### src/rtl/div_unit.sv
// Multi-cycle 32-bit restoring divider for DIV/DIVU.
// Produces {remainder, quotient} after a fixed 33-cycle latency, or after 1 cycle for a zero divisor.
module div_unit (
    input  logic        clk,
    input  logic        rst,
    input  logic        signed_div_i,
    input  logic [31:0] opdata1_i,
    input  logic [31:0] opdata2_i,
    input  logic        start_i,
    input  logic        annul_i,
    output logic [63:0] result_o,
    output logic        ready_o
);

    typedef enum logic [1:0] {
        ST_FREE,
        ST_BYZERO,
        ST_ON,
        ST_END
    } state_t;

    state_t      state;
    logic [5:0]  cnt;
    logic [63:0] work;
    logic [31:0] divisor;
    logic        signed_op;
    logic        sign1;
    logic        sign2;

    logic [31:0] abs1;
    logic [31:0] abs2;
    logic [64:0] shifted;
    logic [32:0] diff;
    logic [31:0] quot_fix;
    logic [31:0] rem_fix;

    assign abs1 = (signed_div_i && opdata1_i[31]) ? -opdata1_i : opdata1_i;
    assign abs2 = (signed_div_i && opdata2_i[31]) ? -opdata2_i : opdata2_i;

    // The stored partial remainder is always below the divisor, so the 65th
    // bit only exists transiently in the shifted value.
    assign shifted = {work, 1'b0};
    assign diff    = shifted[64:32] - {1'b0, divisor};

    assign quot_fix = (signed_op && (sign1 ^ sign2)) ? -work[31:0]  : work[31:0];
    assign rem_fix  = (signed_op && sign1)           ? -work[63:32] : work[63:32];

    always_ff @(posedge clk) begin
        if (rst) begin
            state     <= ST_FREE;
            cnt       <= 6'd0;
            work      <= 64'd0;
            divisor   <= 32'd0;
            signed_op <= 1'b0;
            sign1     <= 1'b0;
            sign2     <= 1'b0;
            result_o  <= 64'd0;
            ready_o   <= 1'b0;
        end else begin
            case (state)
                ST_FREE: begin
                    ready_o  <= 1'b0;
                    result_o <= 64'd0;
                    if (start_i && !annul_i) begin
                        if (opdata2_i == 32'd0) begin
                            state <= ST_BYZERO;
                        end else begin
                            state     <= ST_ON;
                            cnt       <= 6'd0;
                            work      <= {32'd0, abs1};
                            divisor   <= abs2;
                            signed_op <= signed_div_i;
                            sign1     <= opdata1_i[31];
                            sign2     <= opdata2_i[31];
                        end
                    end
                end
                ST_BYZERO: begin
                    state    <= ST_END;
                    result_o <= 64'd0;
                    ready_o  <= 1'b1;
                end
                ST_ON: begin
                    if (annul_i) begin
                        state    <= ST_FREE;
                        ready_o  <= 1'b0;
                        result_o <= 64'd0;
                    end else if (cnt == 6'd32) begin
                        state    <= ST_END;
                        result_o <= {rem_fix, quot_fix};
                        ready_o  <= 1'b1;
                    end else begin
                        work <= diff[32] ? shifted[63:0]
                                         : {diff[31:0], shifted[31:1], 1'b1};
                        cnt  <= cnt + 6'd1;
                    end
                end
                ST_END: begin
                    if (!start_i || annul_i) begin
                        state    <= ST_FREE;
                        ready_o  <= 1'b0;
                        result_o <= 64'd0;
                    end
                end
                default: begin
                    state    <= ST_FREE;
                    ready_o  <= 1'b0;
                    result_o <= 64'd0;
                end
            endcase
        end
    end

endmodule

### config.mk
export PLATFORM = asap7
export DESIGN_NAME = div_unit
export DESIGN_NICKNAME = d
export VERILOG_FILES = /design/src/rtl/div_unit.sv
export SDC_FILE = /design/constraint.sdc
export NUM_CORES = 1
export LEC_CHECK = 0
export ABC_AREA = 1
export BUFFER_PORTS_ARGS = -buffer_cell BUFx3_ASAP7_75t_R
export CAP_MARGIN = 20
export CORE_ASPECT_RATIO = 1.1
export CORE_MARGIN = 1
export CORE_UTILIZATION = 40
export CORNER = BC
export CTS_CLUSTER_DIAMETER = 25
export DETAILED_ROUTE_END_ITERATION = 6
export GPL_ROUTABILITY_DRIVEN = 0
export MAX_ROUTING_LAYER = M5
export SLEW_MARGIN = 20
export SYNTH_ARGS = -nofsm -noshare
export SYNTH_HDL_FRONTEND = slang
export SYNTH_SLANG_ARGS = --single-unit
### constraint.sdc
# times in ps, capacitances in fF
create_clock -name clk -period 680 [get_ports clk]
set_clock_uncertainty 10 [all_clocks]
set_input_delay 136 -clock clk [delete_from_list [all_inputs] [get_ports clk]]
set_output_delay 136 -clock clk [all_outputs]
set_load 3 [all_outputs]
==> results by group, run 1 <==
Synth
  – Yosys top cell area share: 22.8%
  – Async SR Flop Fraction: 0%
  – Cell taking the most area after synthesis: DFFHQNx1
  – Primary FF master, synth: DFFHQNx1
  – Syn_area_per_cell: 0.112 µm²
  – Post-synthesis sequential area ratio: a little under a quarter
  – Post-synthesis register bit count: 172
  – Post-synthesis cell count: 1953
  – Most common cell in the synthesized netlist: NAND2x1
  – Post-Syn Area: 220 µm²
  – Distinct cell type count after synthesis: 39
  – Yosys warns: 1
  – Top cells by area, synth: DFFHQNx1 23%, AOI21x1 13%, NAND2x1 11%
  – Post-synthesis net count: 2023
  – Post-synth top cells: 286 x NAND2x1, 270 x INVx1, 237 x AOI21x1

Outcome
  – Status: complete, no violations

STA
  – Setup TNS: 0 ps
  – Hold_ws: 31.8 ps
  – Fmax: 2260 MHz
  – Period Utilization, post-route: 65.1%
  – RSZ-0062 raised after global routing: no
  – Crit path time final: 443 ps
  – Setup Viol. Count Final: 0
  – Worst slew margin: 38.0%
  – Slew Viols, Final: 0
  – Hold Fails Final Rpt: 0
  – Worst-margin pin slew: 198 ps

Worst setup path
  – Crit path to: result_o[50]
  – FF-to-FF End: result_o[50]
  – Worst setup path start: annul_i
  – CP peak stage delay: 90 ps
  – Critical-path maximum fanout: 36
  – FF-to-FF Start: state[1]
  – Crit-path slowest cell: INVx2
  – R2R setup slack: 248 ps
  – Reg2Reg Depth: 8
  – Crit path DAT: 483 ps
  – Worst path required time: between 700 and 800 ps
  – CP Class: in2reg
  – Cell mode on critical path: OA21x2
  – Critical Path Sink Type: flip-flop
  – Family with the most delay on the worst path: simple AND/OR/NAND/NOR gates
  – Crit path depth: 10
  – Cell Chain, Critical Path: BUFx3 > INVx1 > AND2x2 > AND3x1 > AO21x2 > NOR2x2 > INVx2 > AOI21x1 > OA21x2 > OA21x2
  – Buf+Inv Stages, Crit Path: 3
  – Crit path launch type: input pin

Clock network
  – Post-CTS setup buffer count: 0
  – Clock latency on the worst-skew pair: around 65 ps
  – CTS H-tree lvls: 4
  – Clock root buffer: BUFx8
  – Sink Count: 172
  – Clock-pin slew on the worst setup and hold paths: 13 ps
  – Cts repair resizes: 0
  – # hold bufs at CTS: 0
  – CTS Buf Count: 17
  – CTS tree: done
  – Clock Tree Buf Depth: 2

Power and ir drop
  – Logic pwr share: 32.4%
  – NetSw: 0.480 mW
  – Internal: 0.886 mW
  – Clk pwr share: roughly a third
  – Reg power frac: 32.4%
  – Leak: about 160 nW
  – Sw Share: 35.1%
  – Power per Cell Area: 5750 nW/µm²
  – Maximum vdd drop: 0.00250 V

Floorplanning
  – Top Ports: 134
  – Die width: between 20 and 25 µm
  – Die H: 26.6 µm
  – Core Region: 542 µm²
  – Row count: 90
  – Die area: 647 µm²
  – Starting Density: 40.5%

GRT
  – Total GRT Usage: 13.1%
  – First-pass GRT wire length: 8090 µm
  – Vias in the first global route: 15000
  – Largest net degree at the start of global routing: 52
  – GRT Residual Overflow: 0

Detailed routing
  – WL per Instance: 2.39 µm
  – 1st-iter DRT viols: approximately 250
  – Routed WL: 5290 µm
  – First-pass detailed-route iteration total: 4
  – Via density: 7.18
  – Via count: 15900
  – Drt drc: 0
  – Antenna-violating nets left: 0

Layout
  – # fillers: 2838
  – Ratio of cells with drive above 1 in the final layout: 26.5%
  – Final std cells w/o fill: roughly 2200
  – Diodes inserted: 0
  – Final nets: 2086
  – Area grow syn2layout: 8.23%

Flow run
  – Max cap viols: 0

Placement
  – Placed insts: 2177
  – IO buf count: 133
  – Dpl hpwl: 4160 µm

Min path
  – Hold Path Class: reg2reg
## layer usage
metal	routed length (µm)	vias to the layer above	GRT usage [%]	share of wire, %
M1	-	6391	-	-
M2	2030	8756	21.3	38
M3	2870	597	22.8	54
M4	291	121	2.23	5.5
M5	105	0	1.92	2.0
M6	0	0	-	0
M7	0	-	-	0
## cells in the final DEF (no fill, tap or decap), types with 13 or more instances in the layout
cell type / Yosys / final
NAND2x1: 286 / 286
INVx1: 270 / 269
AOI21x1: 237 / 237
DFFHQNx1: 172 / 172
NOR2x1: 150 / 150
AO21x1: 141 / 140
BUFx3: 18 / 140
AND2x2: 102 / 102
OAI21x1: 101 / 101
OA21x2: 96 / 96
XOR2x2: 86 / 86
AND3x1: 53 / 53
XNOR2x2: 32 / 32
NAND3x1: 20 / 20
BUFx16f: 0 / 18
AND4x1: 13 / 13
## flip-flops by register name, summed over array words and instances (netlist names)
signal     cells
result_o      64
sign2          1
sign1          1
state          2
divisor       32
work          64
ready_o        1
signed_op      1
cnt            6
## cell type report
class                           count  area [µm²]  share of cell area (%)
Clock buffer                       21        6.49                    2.73
Tap cell                          180        5.25                    2.21
Inverter                          276        12.2                    5.12
Clock inverter                     11        1.56                   0.656
Multi-Input combinational cell   1407         149                    62.8
Timing Repair Buffer              142        12.9                    5.42
Sequential cell                   172        50.2                    21.1
## how the worst min path moves through the flow
stage	startpoint	to	cells after the start
global placement	cnt[3]	cnt[3]	1
CTS	cnt[3]	cnt[3]	1
global route	cnt[3]	cnt[3]	1
finish	cnt[3]	cnt[3]	1
detailed placement	cnt[3]	cnt[3]	1
floorplan	cnt[3]	cnt[3]	1
## power groups by stage
| stage | Sequential [mW] | Combinational, mW | Clock, mW |
|---|---|---|---|
| global route | 0.444 | 0.462 | 0.497 |
| CTS | 0.443 | 0.444 | 0.486 |
| floorplan | 0.444 | 0.394 | 0 |
| finish | 0.443 | 0.443 | 0.481 |
| detailed placement | 0.454 | 0.443 | 0 |
| global placement | 0.454 | 0.440 | 0 |
## cell families (layout without fill, tap and decap cells)
logic type	after synthesis	count (layout)	synth area share, %
and+or+nand+nor	681	681	29.1
buffers and inverters	374	450	9.24
AOI/OAI and AO/OA	603	603	29.8
xor gates and xnor gates	122	122	8.93
adders and majority gates	1	1	0.0929
DFF	172	172	22.8
## metrics by stage
| step | util [%] | total power, mW | setup slack [ps] | cell area, µm² |
|---|---|---|---|---|
| 2_1_floorplan | - | 0.838 | 333 | 220 |
| 3_3_place_gp | 42.3 | 0.894 | 167 | 229 |
| 3_5_place_dp | 42.4 | 0.897 | 169 | 230 |
| 4_1_cts | 43.9 | 1.37 | 239 | 238 |
| 5_1_grt | 43.9 | 1.40 | 226 | 238 |
| 6_report | 43.9 | 1.37 | 237 | 238 |
No activity file was read; power rests on OpenSTA's default activity.
==> run 2: changes to the inputs <==
Clock period 680 ps to 400 ps, I/O delays scaled along.
==> run 2 against run 1 <==
  * Clock-buffer cell count increased by 1
  * First-iteration DRC count decreased by 26%
  * Worst setup slack got worse by 190 ps
  * Highest routed layer unchanged
  * Global-route usage decreased by 0.087 points
  * Critical endpoint is now work[39]
  * Largest power group unchanged
  * Register-to-register slack got worse by 200 ps
  * Combinational power increased by 70%
==> results by group, run 2 (synthesis gave the netlist of run 1 again) <==
STA
  – Hold Fails Final Rpt: 0
  – Fmax: 2810 MHz
  – Period Utilization, post-route: 88.8%
  – Setup Viol. Count Final: 0
  – Final WS setup: 44.7 ps
  – Crit path time final: 355 ps
  – RSZ-0062 raised after global routing: no
  – Setup TNS: 0 ps
  – Slew Viols, Final: 0
  – Hold_ws: 15.5 ps
  – Worst-margin pin slew: approximately 220 ps
  – Worst slew margin: 32.7%

Clock network
  – Sink Count: roughly 170
  – Cts repair resizes: 0
  – Post-CTS setup buffer count: 0
  – CTS tree: done
  – CTS H-tree lvls: 4
  – Clock Tree Buf Depth: 2
  – # hold bufs at CTS: 0
  – CTS Buf Count: 17
  – Clock latency on the worst-skew pair: ~64 ps
  – Clock root buffer: BUFx8
  – Clock-pin slew on the worst setup and hold paths: around 11 ps

Power and ir drop
  – Internal: around 1.5 mW
  – Post-layout power: 2.34 mW
  – Leak: between 150 and 200 nW
  – Clk pwr share: 35.7%
  – Power per Cell Area: 9750 nW/µm²
  – Maximum vdd drop: 0.00511 V
  – NetSw: 0.814 mW
  – Logic pwr share: roughly a third
  – Reg power frac: approximately a third
  – Sw Share: 34.7%

Floorplanning
  – Core Region: 542 µm²
  – Row count: 90
  – Starting Density: approximately two fifths
  – Top Ports: 134
  – Die area: 647 µm²
  – Die H: 26.6 µm
  – Die width: between 20 and 25 µm

GRT
  – Vias in the first global route: 14800
  – First-pass GRT wire length: 8000 µm
  – GRT Residual Overflow: 0
  – Largest net degree at the start of global routing: 69
  – Total GRT Usage: 13.0%

Worst setup path
  – Critical Path Sink Type: flip-flop
  – Crit path DAT: about 400 ps
  – CP Class: reg2reg
  – Family with the most delay on the worst path: buffers and inverters
  – Cell mode on critical path: AOI21x1
  – Critical-path maximum fanout: 17
  – Worst path required time: approximately 440 ps
  – CP peak stage delay: 53 ps
  – Crit-path slowest cell: DFFHQNx1
  – Crit path launch type: flip-flop
  – Buf+Inv Stages, Crit Path: 3
  – Cell Chain, Critical Path: INVx1 > FAx1 > INVx1 > OAI21x1 > AOI21x1 > NAND2x1 > AOI21x1 > OAI21x1 > NAND3x1 > NAND2x2 > BUFx3 > AOI21x1 > NAND2x1 > AOI21x1

Outcome
  – Status: complete, no violations

Detailed routing
  – Antenna-violating nets left: 0
  – 1st-iter DRT viols: ~180
  – First-pass detailed-route iteration total: 4
  – Drt drc: 0
  – Via density: 7.13
  – Via count: 15900
  – WL per Instance: 2.35 µm
  – Routed WL: around 5200 µm

Layout
  – Diodes inserted: 0
  – Final std cells w/o fill: 2229
  – Registers with the most flip-flops: result_o (64), work (64), divisor (32)
  – Ratio of cells with drive above 1 in the final layout: 27.2%
  – Fin util: between 40 and 50%
  – Final nets: 2106
  – Final instance area: between 200 and 250 µm²
  – Most common cell after layout, fill and taps aside: NAND2x1
  – Most frequent cells in the layout: 286 x NAND2x1, 269 x INVx1, 237 x AOI21x1, 172 x DFFHQNx1, 154 x BUFx3
  – Area grow syn2layout: 9.38%

Flow run
  – Max cap viols: 0

Min path
  – Hold Path Class: in2reg

Placement
  – IO buf count: 133
  – Dpl hpwl: 4230 µm
  – Post-DP Area: 231 µm²
  – Placed insts: 2197
  – Pre-CTS setup slack: about 48 ps
[run 2: final cells by class]
| cell class | instances | area (µm²) |
|---|---|---|
| sequential | 172 | 50.2 |
| tap | 180 | 5.25 |
| timing repair buffer | 162 | 14.6 |
| fill | 2838 | 302 |
| inverter | 276 | 12.2 |
| multi-input combinational | 1407 | 149 |
| clock buffer | 22 | 6.81 |
| clock inverter | 10 | 2.01 |
[run 2: worst paths after layout]
check / start / to / slack (ps) / cells past startpoint
worst max-delay path: work[32] / work[39] / 45 / 14
worst min register to register: cnt[3] / cnt[3] / 32 / 1
worst min-delay path: rst / result_o[52] / 15 / 2
worst max register to register: work[32] / work[39] / 45 / 14
[run 2: power by group through the flow]
stage / Clock [mW] / Sequential, mW / Combinational (mW)
detailed placement: 0 / 0.771 / 0.754
finish: 0.835 / 0.752 / 0.754
global placement: 0 / 0.771 / 0.752
global route: 0.866 / 0.754 / 0.786
CTS: 0.846 / 0.752 / 0.756
floorplan: 0 / 0.755 / 0.670
[run 2: per-layer routing]
layer  vias to the layer above  GRT usage, %  routed length, µm
M5                           0          2.22                127
M2                        8717          21.7               2030
M3                         630          21.9               2770
M7                           -             -                  0
M6                           0             -                  0
M4                         112          2.26                306
M1                        6431             -                  -
